## config.mk

```make
export PLATFORM = asap7
export DESIGN_NAME = mirfak_wb_arbiter_flat
export DESIGN_NICKNAME = d
export VERILOG_FILES = /design/src/rtl/mirfak_wb_arbiter_if.sv /design/src/rtl/mirfak_wb_arbiter.sv /design/src/flat_wrapper.sv
export SDC_FILE = /design/constraint.sdc
export NUM_CORES = 1
export LEC_CHECK = 0
export BUFFER_PORTS_ARGS = -buffer_cell BUFx2_ASAP7_75t_R
export CORE_MARGIN = 1
export CORE_UTILIZATION = 30
export CORNER = BC
export CTS_CLUSTER_DIAMETER = 25
export DETAILED_ROUTE_END_ITERATION = 10
export GPL_TIMING_DRIVEN = 0
export PLACE_DENSITY_LB_ADDON = 0.1
export SLEW_MARGIN = 20
export SYNTH_ARGS = -nofsm -noshare
export SYNTH_HDL_FRONTEND = slang
export SYNTH_SLANG_ARGS = --single-unit
export TNS_END_PERCENT = 50
```

## constraint.sdc

```tcl
# times in ps, capacitances in fF
create_clock -name clk_i -period 240 [get_ports clk_i]
set_clock_uncertainty 15 [all_clocks]
set_input_delay 60 -clock clk_i [delete_from_list [all_inputs] [get_ports clk_i]]
set_output_delay 60 -clock clk_i [all_outputs]
set_load 3 [all_outputs]
```

## src/rtl/mirfak_wb_arbiter_if.sv

```systemverilog
// Wishbone B4 classic point-to-point bundle: one master side, one slave side.
interface mirfak_wb_arbiter_if;
   localparam int unsigned AW = 32;
   localparam int unsigned DW = 32;
   localparam int unsigned SW = DW / 8;

   logic [AW-1:0] addr;
   logic [DW-1:0] wdat;
   logic [DW-1:0] rdat;
   logic [SW-1:0] sel;
   logic          cyc;
   logic          stb;
   logic          we;
   logic          ack;
   logic          err;

   modport master (output addr, wdat, sel, cyc, stb, we, input rdat, ack, err);
   modport slave  (input addr, wdat, sel, cyc, stb, we, output rdat, ack, err);
endinterface

```

## src/rtl/mirfak_wb_arbiter.sv

```systemverilog
// Two-master round-robin Wishbone classic arbiter (instruction / data ports onto one bus)
// with bus hold until completion and a watchdog that turns a hung slave into a bus error.
module mirfak_wb_arbiter #(
   parameter int unsigned TIMEOUT = 256
) (
   input  logic                 clk_i,
   input  logic                 rst_i,
   mirfak_wb_arbiter_if.slave   iwbm,
   mirfak_wb_arbiter_if.slave   dwbm,
   mirfak_wb_arbiter_if.master  wbm
);
   localparam int unsigned AW    = 32;
   localparam int unsigned DW    = 32;
   localparam int unsigned SW    = DW / 8;
   localparam int unsigned TW    = (TIMEOUT == 0) ? 1 : $clog2(TIMEOUT + 1);
   localparam int unsigned TLAST = (TIMEOUT == 0) ? 0 : TIMEOUT - 1;
   localparam bit          WD_EN = (TIMEOUT != 0);

   typedef enum logic [1:0] {S_IDLE, S_OWN_I, S_OWN_D} state_e;
   typedef enum logic       {OWNER_I, OWNER_D} owner_e;

   state_e        state_q, state_d;
   owner_e        last_q, last_d;
   logic [TW-1:0] timer_q, timer_d;

   logic          own_i, own_d, owning;
   logic          req_i, req_d;
   logic [AW-1:0] m_addr;
   logic [DW-1:0] m_wdat;
   logic [SW-1:0] m_sel;
   logic          m_cyc, m_stb, m_we;
   logic          timeout_c, resp_en, resp_ack, resp_err;

   // Select the current owner's request fields
   always_comb begin
      own_i  = (state_q == S_OWN_I);
      own_d  = (state_q == S_OWN_D);
      owning = own_i | own_d;
      req_i  = iwbm.cyc & iwbm.stb;
      req_d  = dwbm.cyc & dwbm.stb;
      m_addr = own_d ? dwbm.addr : iwbm.addr;
      m_wdat = own_d ? dwbm.wdat : iwbm.wdat;
      m_sel  = own_d ? dwbm.sel  : iwbm.sel;
      m_cyc  = own_d ? dwbm.cyc  : iwbm.cyc;
      m_stb  = own_d ? dwbm.stb  : iwbm.stb;
      m_we   = own_d ? dwbm.we   : iwbm.we;
   end

   // Bus drive and response routing; an error (slave or watchdog) always masks ack
   always_comb begin
      wbm.addr = '0;
      wbm.wdat = '0;
      wbm.sel  = '0;
      wbm.cyc  = 1'b0;
      wbm.stb  = 1'b0;
      wbm.we   = 1'b0;
      if (owning) begin
         wbm.addr = m_addr;
         wbm.wdat = m_wdat;
         wbm.sel  = m_sel;
         wbm.cyc  = m_cyc;
         wbm.stb  = m_cyc & m_stb;
         wbm.we   = m_cyc & m_we;
      end

      timeout_c = WD_EN & owning & (timer_q == TW'(TLAST));
      resp_en   = owning & m_cyc & ~rst_i;
      resp_err  = resp_en & (wbm.err | timeout_c);
      resp_ack  = resp_en & wbm.ack & ~wbm.err & ~timeout_c;

      iwbm.ack  = own_i & resp_ack;
      iwbm.err  = own_i & resp_err;
      dwbm.ack  = own_d & resp_ack;
      dwbm.err  = own_d & resp_err;
      iwbm.rdat = wbm.rdat;
      dwbm.rdat = wbm.rdat;
   end

   // Arbitration, ownership release and watchdog timer
   always_comb begin
      state_d = state_q;
      last_d  = last_q;
      timer_d = timer_q;
      case (state_q)
         S_IDLE: begin
            if (req_i && req_d) begin
               state_d = (last_q == OWNER_I) ? S_OWN_D : S_OWN_I;
               last_d  = (last_q == OWNER_I) ? OWNER_D : OWNER_I;
               timer_d = '0;
            end else if (req_d) begin
               state_d = S_OWN_D;
               last_d  = OWNER_D;
               timer_d = '0;
            end else if (req_i) begin
               state_d = S_OWN_I;
               last_d  = OWNER_I;
               timer_d = '0;
            end
         end
         S_OWN_I, S_OWN_D: begin
            if (wbm.ack || wbm.err || !m_cyc || timeout_c) begin
               state_d = S_IDLE;
            end else if (WD_EN && (timer_q != TW'(TIMEOUT))) begin
               timer_d = timer_q + TW'(1);
            end
         end
         default: state_d = S_IDLE;
      endcase
   end

   always_ff @(posedge clk_i) begin
      if (rst_i) begin
         state_q <= S_IDLE;
         last_q  <= OWNER_I;
         timer_q <= '0;
      end else begin
         state_q <= state_d;
         last_q  <= last_d;
         timer_q <= timer_d;
      end
   end
endmodule
```

## src/flat_wrapper.sv

```systemverilog
// flat-port wrapper written by rule: the top's interface ports become plain ports
module mirfak_wb_arbiter_flat 
#(
   parameter int unsigned TIMEOUT = 256
)
  (clk_i, rst_i, iwbm_addr, iwbm_wdat, iwbm_sel, iwbm_cyc, iwbm_stb, iwbm_we, iwbm_rdat, iwbm_ack, iwbm_err, dwbm_addr, dwbm_wdat, dwbm_sel, dwbm_cyc, dwbm_stb, dwbm_we, dwbm_rdat, dwbm_ack, dwbm_err, wbm_addr, wbm_wdat, wbm_sel, wbm_cyc, wbm_stb, wbm_we, wbm_rdat, wbm_ack, wbm_err);
  mirfak_wb_arbiter_if iwbm_i ();
  mirfak_wb_arbiter_if dwbm_i ();
  mirfak_wb_arbiter_if wbm_i ();
  input  logic clk_i;
  input  logic rst_i;
  input wire logic [$bits(iwbm_i.addr)-1:0] iwbm_addr;
  input wire logic [$bits(iwbm_i.wdat)-1:0] iwbm_wdat;
  input wire logic [$bits(iwbm_i.sel)-1:0] iwbm_sel;
  input wire logic [$bits(iwbm_i.cyc)-1:0] iwbm_cyc;
  input wire logic [$bits(iwbm_i.stb)-1:0] iwbm_stb;
  input wire logic [$bits(iwbm_i.we)-1:0] iwbm_we;
  output wire logic [$bits(iwbm_i.rdat)-1:0] iwbm_rdat;
  output wire logic [$bits(iwbm_i.ack)-1:0] iwbm_ack;
  output wire logic [$bits(iwbm_i.err)-1:0] iwbm_err;
  input wire logic [$bits(dwbm_i.addr)-1:0] dwbm_addr;
  input wire logic [$bits(dwbm_i.wdat)-1:0] dwbm_wdat;
  input wire logic [$bits(dwbm_i.sel)-1:0] dwbm_sel;
  input wire logic [$bits(dwbm_i.cyc)-1:0] dwbm_cyc;
  input wire logic [$bits(dwbm_i.stb)-1:0] dwbm_stb;
  input wire logic [$bits(dwbm_i.we)-1:0] dwbm_we;
  output wire logic [$bits(dwbm_i.rdat)-1:0] dwbm_rdat;
  output wire logic [$bits(dwbm_i.ack)-1:0] dwbm_ack;
  output wire logic [$bits(dwbm_i.err)-1:0] dwbm_err;
  output wire logic [$bits(wbm_i.addr)-1:0] wbm_addr;
  output wire logic [$bits(wbm_i.wdat)-1:0] wbm_wdat;
  output wire logic [$bits(wbm_i.sel)-1:0] wbm_sel;
  output wire logic [$bits(wbm_i.cyc)-1:0] wbm_cyc;
  output wire logic [$bits(wbm_i.stb)-1:0] wbm_stb;
  output wire logic [$bits(wbm_i.we)-1:0] wbm_we;
  input wire logic [$bits(wbm_i.rdat)-1:0] wbm_rdat;
  input wire logic [$bits(wbm_i.ack)-1:0] wbm_ack;
  input wire logic [$bits(wbm_i.err)-1:0] wbm_err;
  assign iwbm_i.addr = iwbm_addr;
  assign iwbm_i.wdat = iwbm_wdat;
  assign iwbm_i.sel = iwbm_sel;
  assign iwbm_i.cyc = iwbm_cyc;
  assign iwbm_i.stb = iwbm_stb;
  assign iwbm_i.we = iwbm_we;
  assign iwbm_rdat = iwbm_i.rdat;
  assign iwbm_ack = iwbm_i.ack;
  assign iwbm_err = iwbm_i.err;
  assign dwbm_i.addr = dwbm_addr;
  assign dwbm_i.wdat = dwbm_wdat;
  assign dwbm_i.sel = dwbm_sel;
  assign dwbm_i.cyc = dwbm_cyc;
  assign dwbm_i.stb = dwbm_stb;
  assign dwbm_i.we = dwbm_we;
  assign dwbm_rdat = dwbm_i.rdat;
  assign dwbm_ack = dwbm_i.ack;
  assign dwbm_err = dwbm_i.err;
  assign wbm_addr = wbm_i.addr;
  assign wbm_wdat = wbm_i.wdat;
  assign wbm_sel = wbm_i.sel;
  assign wbm_cyc = wbm_i.cyc;
  assign wbm_stb = wbm_i.stb;
  assign wbm_we = wbm_i.we;
  assign wbm_i.rdat = wbm_rdat;
  assign wbm_i.ack = wbm_ack;
  assign wbm_i.err = wbm_err;
  mirfak_wb_arbiter #(.TIMEOUT(TIMEOUT)) u_core (.clk_i(clk_i), .rst_i(rst_i), .iwbm(iwbm_i), .dwbm(dwbm_i), .wbm(wbm_i));
endmodule
```

Word-level counts from Yosys, hierarchy flattened. Index checks and enable logic that the tools add are counted.

Logic and storage cells: 72. Output and inout bits: 139. Bits in registers: 12. Input port bits: 178.

Muxes and demuxes: 28. Equal/unequal tests: 8. Add/sub/neg operators: 1. Reduce and logical (&&, ||, !) cells: 12. Bitwise gates (word level): 20.

Operators with widths (number): 32-bit two-way mux (4); 9-bit two-way mux (5); 9-bit case mux with 2 select lines (1); 1-bit AND (15); 1-bit two-way mux (10); 2-bit two-way mux (5); 9-bit by 1-bit adder with 9-bit output, second input constant (1); 9-bit by 8-bit equality test with 1-bit output, second input constant (1); 9-bit != test, second input constant (1); 4-bit two-way mux (2); 2-bit by 1-bit != test with 1-bit output, second input constant (2); 4-bit by 1-bit != test with 1-bit output, second input constant (1); 2-bit case mux with 2 select lines (1); 2-bit AND reduction (2); 4-bit AND reduction (1); 1-bit logical OR (3); 1-bit inverter (3); 3-bit nonzero test (1); 2-bit by 1-bit equality test with 1-bit output, second input constant (1); 2-bit equality test, second input constant (1); 2-bit logical NOT (1); 2-bit != test, second input constant (1); 1-bit OR (2); 2-bit nonzero test (1); other kinds (3) (3).

Logic depth before layout (Yosys ltp). Gate-level depths: netlist of run 1.

Depth in word-level cells: 8. Depth in mapped cells: 6. Gate-level depth less buffers: 5.

Least setup slack after synthesis of run 1. No wires, ideal clock.

Path kind: reg-to-output. Start: register u_core.timer_q[0]. End: output port dwbm_err. Arrival time: 183.1 ps. Buffers on the path: 0. Required time: 165.0 ps. Cell stages (with the launch flop): 5. Setup slack: -18.1 ps. Cell sequence: DFFHQNx1 > OR5x1 > OR5x1 > NAND2x1 > AND4x1.

Cells in the longest elaborated chain, start to end: 5.

Ends and longest elaborated chain: start, declared (line mirfak_wb_arbiter.sv:24) `logic [TW-1:0] timer_q, timer_d;`; start signal, assigned (line mirfak_wb_arbiter.sv:119) `timer_q <= timer_d;`; 9-bit by 8-bit equality test with 1-bit output (line mirfak_wb_arbiter.sv:66) `timeout_c = WD_EN & owning & (timer_q == TW'(TLAST));`; 1-bit AND (line mirfak_wb_arbiter.sv:66); 1-bit OR (line mirfak_wb_arbiter.sv:68) `resp_err = resp_en & (wbm.err | timeout_c);`; 1-bit AND (line mirfak_wb_arbiter.sv:68); 1-bit AND (line mirfak_wb_arbiter.sv:74) `dwbm.err = own_d & resp_err;`; end, declared (line flat_wrapper.sv:29) `output wire logic [$bits(dwbm_i.err)-1:0] dwbm_err;`.

No other way between the ends.

Worst setup path after layout of run 1.
Start: register u_core.timer_q[3]. End: output port iwbm_ack.

Cells in the longest elaborated chain, start to end: 5.

Ends and longest elaborated chain: 9-bit by 8-bit equality test with 1-bit output (line mirfak_wb_arbiter.sv:66); 1-bit AND (line mirfak_wb_arbiter.sv:66); 1-bit inverter (line mirfak_wb_arbiter.sv:69) `resp_ack = resp_en & wbm.ack & ~wbm.err & ~timeout_c;`; 1-bit AND (line mirfak_wb_arbiter.sv:69); 1-bit AND (line mirfak_wb_arbiter.sv:71) `iwbm.ack = own_i & resp_ack;`; end, declared (line flat_wrapper.sv:19) `output wire logic [$bits(iwbm_i.ack)-1:0] iwbm_ack;`.

No other way between the ends.

==> results.toml, run 1 <==
[sta]
final_max_slew_viol_count = 0
whs_ps = 28.83
hold_viol = 0
worstMarginPinSlew_ps = 49.19
period_minus_slack_ps = 274.8
fin_ws_ps = -34.79
fin_tns_setup_ps = -1065
final-setup-viol-count = 75
max_freq_ghz = 3.639
relSlewSlack_pct = 84.63
fin_crit_sh_pct = 114.5
rsz0062_at_grt = "yes"

[synth]
synth.ff_latch_count = 12
synthesis.nets = 443
syn-cell-area_um2 = 28.58
ys_warn_count = 1
ys_seq_area_share_pct = 12.24
syn_inst = 265
ys_types = 34
syn_avg_cell_area_um2 = 0.1078

[global_route]
grt_use_total_pct = 13.19
grt_pass1_vias = 3937
grt_max_degree = 11
overflow = 0
grt_pass1_wl_mm = 2.252

[setup_path]
path_class = "register to primary output"
path_buf_inv = 1
rrSetupSlack_ps = 15
startpoint_type = "register"
startpoint = "u_core.timer_q[3]"
reg2regPathDepth = 6
cpMaxStageDelayCell = "DFFHQNx2"
arrival_ps = 200
rr_endpoint = "u_core.timer_q[6]"
cp-end-kind = "primary output"
reg2reg_from = "u_core.timer_q[3]"
crit_fanout = 4
path_cells = "OR5x1, OR5x1, AND2x4, AND5x2, BUFx6f"
worstPathRequired_ps = 165
crit_family = "simple AND/OR/NAND/NOR gates"
max_stage_delay_ps = 44
critical_path.most_common_cell = "OR5x1"

[route]
avgViaCountPerCell = 6.609
drt-pass1-iter-count = 2
drtIter0Drc = 70
post_drt_wl_per_cell_um = 2.584
wl_mm = 1.633
drc = 0
vias = 4177
ant_nets = 0

[run_status]
status = "complete, but fails checks"
violations = "negative setup slack"

[floorplanning]
die-area_um2 = 138.3
die_height_um = 11.76
io_pins = 317
fp.dieW_um = 11.76
coreArea_um2 = 91.85
start_util_pct = 31.11
rows = 35

[cts]
cts_sinks = 12
cts-htree-levels = 1
cts_tree = "built"
path_clk_slew_ps = 18
cts-root-buf = "BUFx2"
clock_latency_ps = 31
cts.path.max_buffers = 2
cts_buffers = 3

[min_path]
hp-class = "input pin to register"
min_to = "u_core.state_q[1]"
hold_depth = 2
worstHoldStart = "rst_i"

[finish]
area_growth_pct = 87.45
antennaDiodeCount = 0
multi_input_area_um2 = 19.07
n_fill_cell = 578
register_area_um2 = 3.528
final_nets = 741
drive_gt1_share_pct = 74.56

[pwr]
power_frac_comb_pct = 65.7
intPower_mw = 0.2296
leakagePower_nw = 33.46
power_frac_seq_pct = 21.0
vdd_ir_drop_max_mv = 1.826
p_per_area_mw_per_mm2 = 6902
clockPowerShare_pct = 13.3
switching_power_mw = 0.1401
p_sw_share_pct = 37.89

[placed_design]
gp_congestion = 0.5782
port_buffers = 283
hpwl_mm = 1.420
dp_slack_ps = -29.08

[flow_run]
max_cap_viol_count = 0
[power groups by stage]
stage / registers (mW) / logic (mW) / clock network (mW)
after floorplan: 0.0803 / 0.123 / 0
after global placement: 0.0804 / 0.235 / 0
after detailed placement: 0.0804 / 0.236 / 0
after CTS: 0.0775 / 0.245 / 0.0483
after global routing: 0.0777 / 0.252 / 0.0507
final: 0.0776 / 0.243 / 0.0490
[kinds of logic (layout without fill, tap and decap cells)]
kind of cell	after synthesis	count (layout)	synth area share, %
and+or+nand+nor	60	61	20.56
AOI/OAI and AO/OA	93	93	42.40
xor gates and xnor gates	2	2	1.122
buffers and inverters	98	394	23.67
DFF	12	12	12.24
[cell type report]
type	count	area share, %
Buffer	81	11.59
Clock buffer	4	0.5444
Inverter	16	1.306
Multi-Input combinational cell	156	35.60
Sequential cell	12	6.587
Tap cell	70	3.811
Timing Repair Buffer	293	40.56
[cells in the final DEF, fill, tap and decap left out, types with 3 or more instances in the layout]
cell type  netlist  routed
AND5x1           5       3
INVx1           16      16
AND2x2          11       9
AO22x1          69      67
AO21x1           4       4
OR5x1            3       3
AND4x1           9       9
AND3x1           9       9
OR3x1            4       4
DFFHQNx1        12      10
BUFx4f           2       3
BUFx3            0      27
BUFx2           80     346
NOR2x1           6       6
AND2x4           1       4
AO221x1          3       3
OA21x2           6       6
[state kept, by name, summed over array words and instances (netlist names)]
register / flops
u_core.last_q: 1
u_core.state_q: 2
u_core.timer_q: 9
[through the flow]
step	total power [mW]	area, um2	cells	util [%]
2_1_floorplan	0.2029	28.65	265	-
3_3_place_gp	0.3155	51.32	618	55.87
3_5_place_dp	0.3166	51.32	618	55.87
4_1_cts	0.3709	53.71	633	58.48
5_1_grt	0.3799	53.57	632	58.32
6_report	0.3697	53.57	632	58.32
[cell usage after synthesis]
cell      number  share of area, %
BUFx2         80                20
AO22x1        69                32
INVx1         16               2.4
DFFHQNx1      12                12
AND2x2        11               3.4
AND3x1         9               2.8
AND4x1         9               3.2
NOR2x1         6               1.8
OA21x2         6               2.1
AND5x1         5               2.0
AO21x1         4               1.2
NAND2x1        4               1.2
OR3x1          4               1.2
AO221x1        3               1.5
OR5x1          3               1.2
AOI21x1        2              0.82
BUFx4f         2              0.82
OA211x2        2              0.82
OR2x4          2              0.82
OR3x2          2              0.71
AND2x4         1              0.51
AND4x2         1              0.41
AO221x2        1              0.56
AO32x1         1              0.41
AO33x2         1              0.51
AOI221x1       1              0.71
NAND3x1        1              0.56
OA221x2        1              0.82
OA31x2         1              0.77
OAI21x1        1              0.41
OR2x2          1              0.31
OR4x1          1              0.36
XNOR2x2        1              0.56
XOR2x2         1              0.56
[metal layers]
layer | wire length, um | GRT usage (%) | vias to the layer above
M3 | 681 | 25.52 | 434
M5 | 215 | 8.109 | 0
M1 | - | - | 1535
M7 | 0 | 0 | -
M2 | 455 | 23.72 | 2009
M6 | 0 | 0 | 0
M4 | 281 | 7.805 | 199
[timing repair]
item                                    in CTS  in global routing
endpoints found under the setup margin      75                 75
pin swaps                                    9                  0
hold buffers                                 0                  0
setup buffers                               10                  0
gates cloned                                 1                  0
endpoints found under the hold margin        0                  0
gates resized for setup                     35                  0
[how the worst max path moves through the flow]
stage	to	cells past startpoint	slack, ps
2_1_floorplan	dwbm_err	4	-10
3_3_place_gp	iwbm_err	5	-29
3_5_place_dp	iwbm_err	5	-29
4_1_cts	dwbm_ack	6	-36
5_1_grt	iwbm_err	5	-39
6_report	iwbm_ack	5	-35
[worst register-to-register path, stage by stage (launching register included)]
cell	delay (ps)
DFFHQNx2	44
OR5x1	35
OR5x1	38
AND2x4	22
BUFx3	15
AO33x2	33
AOI221x1	12
(Power assumes the default switching activity.)
==> run 2: changes to the inputs <==
SETUP_SLACK_MARGIN = 50.0   (was default)
==> run 2 against run 1 <==
Against the previous run:
- the flow still finishes with violations (negative setup slack)
- register-to-register slack worse by 3 ps
- largest power group unchanged
- worst setup slack worse by 6.2 ps
- count of clock-buffer cells in the layout unchanged
- critical path type unchanged
- critical endpoint is now dwbm_err
- power up 19%
- combinational power up 29%
==> results.toml, run 2 (synthesized netlist as in run 1, its figures left out) <==
[run_status]
status = "complete, but fails checks"
violations = "negative setup slack"

[cts]
hold_buffers = 0
cts_buffers = 3
cts_tree = "built"
clock_latency_ps = 31
cts_sinks = 12
cts-root-buf = "BUFx2"
cts-htree-levels = 1
cts.path.max_buffers = 2
path_clk_slew_ps = 16

[finish]
drive_gt1_share_pct = 87.67
finalInstanceArea_um2 = 63.18
area_growth_pct = 121.1
largest_reg_flops = 9
layout_common_cells = "282 x BUFx2, 92 x BUFx6f, 68 x AO22x2, 22 x BUFx3, 12 x INVx1"
reg_top3 = "u_core.timer_q (9), u_core.state_q (2), u_core.last_q (1)"
top_register = "u_core.timer_q"
final_nets = 763
antennaDiodeCount = 0
n_fill_cell = 511
layout_commonest_cell = "BUFx2"

[setup_path]
startpoint_type = "register"
arrival_ps = 206
cp-end-kind = "primary output"
reg2regPathDepth = 7
max_stage_delay_ps = 41
path_class = "register to primary output"
path_cells = "BUFx6f, XNOR2x2, OR5x1, NAND2x2, AND4x1, BUFx3"
crit_fanout = 3
rrSetupSlack_ps = 12
cpMaxStageDelayCell = "OR5x1"
worstPathRequired_ps = 165

[sta]
fin_crit_sh_pct = 117.1
hold_viol = 0
rsz0062_at_grt = "yes"
fin_ws_ps = -41.03
final-setup-viol-count = 75
whs_ps = 30.09
worstMarginPinSlew_ps = 50.07
period_minus_slack_ps = 281.0
final_max_slew_viol_count = 0
relSlewSlack_pct = 84.35
max_freq_ghz = 3.558

[placed_design]
port_buffers = 283
dpl_cell_area_um2 = 52.97
hpwl_mm = 1.405
gp_congestion = 0.5963

[floorplanning]
start_util_pct = 31.11
coreArea_um2 = 91.85
io_pins = 317
fp.dieW_um = 11.76
rows = 35
die-area_um2 = 138.3
die_height_um = 11.76

[global_route]
grt_max_degree = 11
grt_pass1_vias = 4234
overflow = 0
grt_pass1_wl_mm = 2.368
grt_use_total_pct = 13.88

[pwr]
p_per_area_mw_per_mm2 = 6969
vdd_ir_drop_max_mv = 2.350
totalPowerFinal_mw = 0.4403
leakagePower_nw = 49.23

[min_path]
hp-class = "input pin to register"
hold_depth = 2

[route]
vias = 4278
drt-m2-wl_um = 490
wl_m3_um = 706
drtIter0Drc = 40
m4_length_um = 262
drt-pass1-iter-count = 4
wl_mm = 1.701
avgViaCountPerCell = 6.541
post_drt_wl_per_cell_um = 2.601
ant_nets = 0
drc = 0

[flow_run]
max_cap_viol_count = 0
-- run 2: cell count changes in the layout (fill, tap and decap cells not counted), moves of 2 or more --
cell,before,now
BUFx6f,2,92
INVx1,16,12
AND2x2,9,5
INVx3,0,2
AO22x2,2,68
AND2x4,4,8
BUFx2,346,282
BUFx3,27,22
AO22x1,67,1
-- run 2: final timing paths --
kind                           from           endpoint
hold reg to reg       u_core.last_q      u_core.last_q
hold / removal                rst_i  u_core.state_q[1]
setup reg to reg  u_core.state_q[0]  u_core.timer_q[4]
setup / recovery  u_core.state_q[0]           dwbm_err
-- run 2: worst max-delay path, delay by kind of cell, from the launching register on --
family	cells	cell delay [ps]
DFF	1	40
xor gates and xnor gates	1	24
and+or+nand+nor	3	79
buffers and inverters	2	31
-- run 2: per-layer routing --
layer / share of wire [%] / track usage [%] / up-vias
M7: 0 / 0 / -
M6: 0 / 0 / 0
M5: 14 / 9.743 / 0
M4: 15 / 8.097 / 205
M3: 42 / 26.72 / 441
M2: 29 / 24.13 / 2053
M1: - / - / 1579
-- run 2: what timing repair did --
| item | CTS | global route |
|---|---|---|
| pin swaps | 68 | 16 |
| endpoints found under the hold margin | 0 | 0 |
| setup endpoints to repair | 86 | 86 |
| cloned | 7 | 0 |
| setup buffers | 20 | 5 |
| gates resized for setup | 221 | 10 |
-- run 2: area by class of cell --
class                      count  area [um2]  area share, %
multi-input combinational    156       20.28          32.10
tap                           70       2.041          3.231
sequential                    12       3.528          5.585
buffer                        82       7.086          11.22
timing repair buffer         314       29.13          46.11
inverter                      16      0.8165          1.292
clock buffer                   4      0.2916         0.4616
-- run 2: stage by stage --
step	util (%)	cells	setup WS, ps	setup TNS (ps)
2_1_floorplan	-	265	-10.07	-29.03
3_3_place_gp	57.67	618	-30.51	-117.4
3_5_place_dp	57.67	618	-31.62	-117.5
4_1_cts	67.78	649	-41.56	-1039
5_1_grt	68.78	654	-47.22	-2196
6_report	68.78	654	-41.03	-1824
-- run 2: power by group --
part | leakage, nW | total [mW] | switching [mW] | internal [mW]
Clock | 0.174 | 0.0484 | 0.0263 | 0.0221
Sequential | 2.07 | 0.0775 | 0.000902 | 0.0766
Combinational | 47.0 | 0.314 | 0.129 | 0.186
Total | 49.2 | 0.440 | 0.156 | 0.284
==> run 3: changes to the inputs <==
ABC_CLOCK_PERIOD_IN_PS = 240   (was default)
CORE_MARGIN = 1.2   (was 1)
==> run 3 against run 2 <==
Against the previous run:
- the flow still finishes with violations (negative setup slack)
- sequential power about the same
- final cell count up 1.4%
- combinational power up 3%
- clock power up 15%
- via count up 2.5%
- register-to-register slack worse by 6 ps
- count of clock-buffer cells in the layout unchanged
- critical path type unchanged
- utilization up 2.0 points
- global-route usage down 0.23 points
- die area up 6.9%
- critical path depth unchanged
==> results.toml, run 3 (synthesized netlist as in run 1, its figures left out) <==
[route]
drt-pass1-iter-count = 3
drtIter0Drc = 51
vias = 4384
avgViaCountPerCell = 6.612
ant_nets = 0
drt-m2-wl_um = 512
drc = 0
post_drt_wl_per_cell_um = 2.765
m4_length_um = 323
wl_mm = 1.833
wl_m3_um = 779

[global_route]
overflow = 0
grt_pass1_vias = 4159
grt_pass1_wl_mm = 2.499
grt_max_degree = 11
grt_use_total_pct = 13.65

[setup_path]
rr_endpoint = "u_core.timer_q[6]"
rrSetupSlack_ps = 6
cpMaxStageDelayCell = "OR5x1"
reg2regPathDepth = 7
max_stage_delay_ps = 42
path_class = "register to primary output"
reg2reg_from = "u_core.state_q[0]"
path_cells = "BUFx6f, XNOR2x2, OR5x1, NAND2x2, AND4x1, BUFx3"
cp-end-kind = "primary output"
worstPathRequired_ps = 165
crit_fanout = 4
arrival_ps = 205
startpoint_type = "register"

[finish]
drive_gt1_share_pct = 87.86
antennaDiodeCount = 0
finalInstanceArea_um2 = 64.63
final_nets = 772
area_growth_pct = 126.2
largest_reg_flops = 9
layout_commonest_cell = "BUFx2"
reg_top3 = "u_core.timer_q (9), u_core.state_q (2), u_core.last_q (1)"
top_register = "u_core.timer_q"
layout_common_cells = "278 x BUFx2, 103 x BUFx6f, 68 x AO22x2, 24 x BUFx3, 12 x INVx1"
final_util_pct = 70.76

[cts]
hold_buffers = 0
cts-root-buf = "BUFx2"
clock_latency_ps = 31
cts.path.max_buffers = 2
path_clk_slew_ps = 18
cts_buffers = 3
cts_sinks = 12
cts_tree = "built"
cts-htree-levels = 1

[sta]
fin_tns_setup_ps = -1986
rsz0062_at_grt = "yes"
period_minus_slack_ps = 280.2
fin_crit_sh_pct = 116.7
final_max_slew_viol_count = 0
whs_ps = 28.13
final-setup-viol-count = 75
worstMarginPinSlew_ps = 51.49
hold_viol = 0
relSlewSlack_pct = 83.91
fin_ws_ps = -40.16
max_freq_ghz = 3.569

[floorplanning]
die_height_um = 12.16
fp.dieW_um = 12.16
coreArea_um2 = 91.34
start_util_pct = 31.29
rows = 35
io_pins = 317
die-area_um2 = 147.8

[run_status]
status = "complete, but fails checks"
violations = "negative setup slack"

[placed_design]
gp_congestion = 0.5892
dpl_cell_area_um2 = 52.97
dp_slack_ps = -29.26
port_buffers = 283
hpwl_mm = 1.417

[min_path]
worstHoldStart = "rst_i"
min_to = "u_core.state_q[1]"
hold_depth = 2
hp-class = "input pin to register"

[pwr]
leakagePower_nw = 51.23
p_per_area_mw_per_mm2 = 7078
vdd_ir_drop_max_mv = 1.798

[flow_run]
max_cap_viol_count = 0
## run 3: changes by cell type in the layout (fill, tap and decap cells not counted), sizes merged
cell,change
AND2,+1
BUF,+8
## run 3: worst max path at each step
stage,from,end,slack (ps),cells past startpoint
global placement,u_core.timer_q[0],iwbm_err,-29,5
detailed placement,u_core.timer_q[0],dwbm_err,-29,5
finish,u_core.state_q[0],iwbm_err,-40,6
CTS,u_core.timer_q[3],iwbm_err,-41,5
global route,u_core.state_q[0],dwbm_err,-47,6
floorplan,u_core.timer_q[0],dwbm_err,-10,4
## run 3: timing repair
action | CTS | global route
setup buffers | 22 | 6
pin swaps | 47 | 43
resized for setup | 219 | 30
setup endpoints to repair | 86 | 86
gates cloned | 9 | 4
## run 3: stage by stage
stage,instances,power (mW)
after floorplan,265,0.2141
after global routing,663,0.4687
final,663,0.4575
after CTS,653,0.4428
after global placement,618,0.3272
after detailed placement,618,0.3283
## run 3: critical path: cells and delay by family (launching register included)
family | cells | cell delay [ps]
buf+inv | 2 | 31
xor+xnor | 1 | 24
simple gates | 3 | 77
flops | 1 | 40
## run 3: layout make-up
class | count | area (um2)
tap | 70 | 2.041
buffer | 82 | 7.261
sequential | 12 | 3.528
clock buffer | 4 | 0.3353
fill | 486 | 26.71
inverter | 16 | 0.8165
timing repair buffer | 322 | 30.28
multi-input combinational | 157 | 20.37
## run 3: routing by layer
metal	share of wire (%)	track usage [%]
M2	28	22.94
M3	42	26.40
M4	18	10.06
M5	12	8.078
M6	0	0
M7	0	0
## run 3: power breakdown
part           leakage [nW]  switching (mW)  internal [mW]
combinational          49.0           0.132          0.192
sequential             2.07        0.000982         0.0765
clock                 0.217          0.0288         0.0269
total                  51.2           0.162          0.295
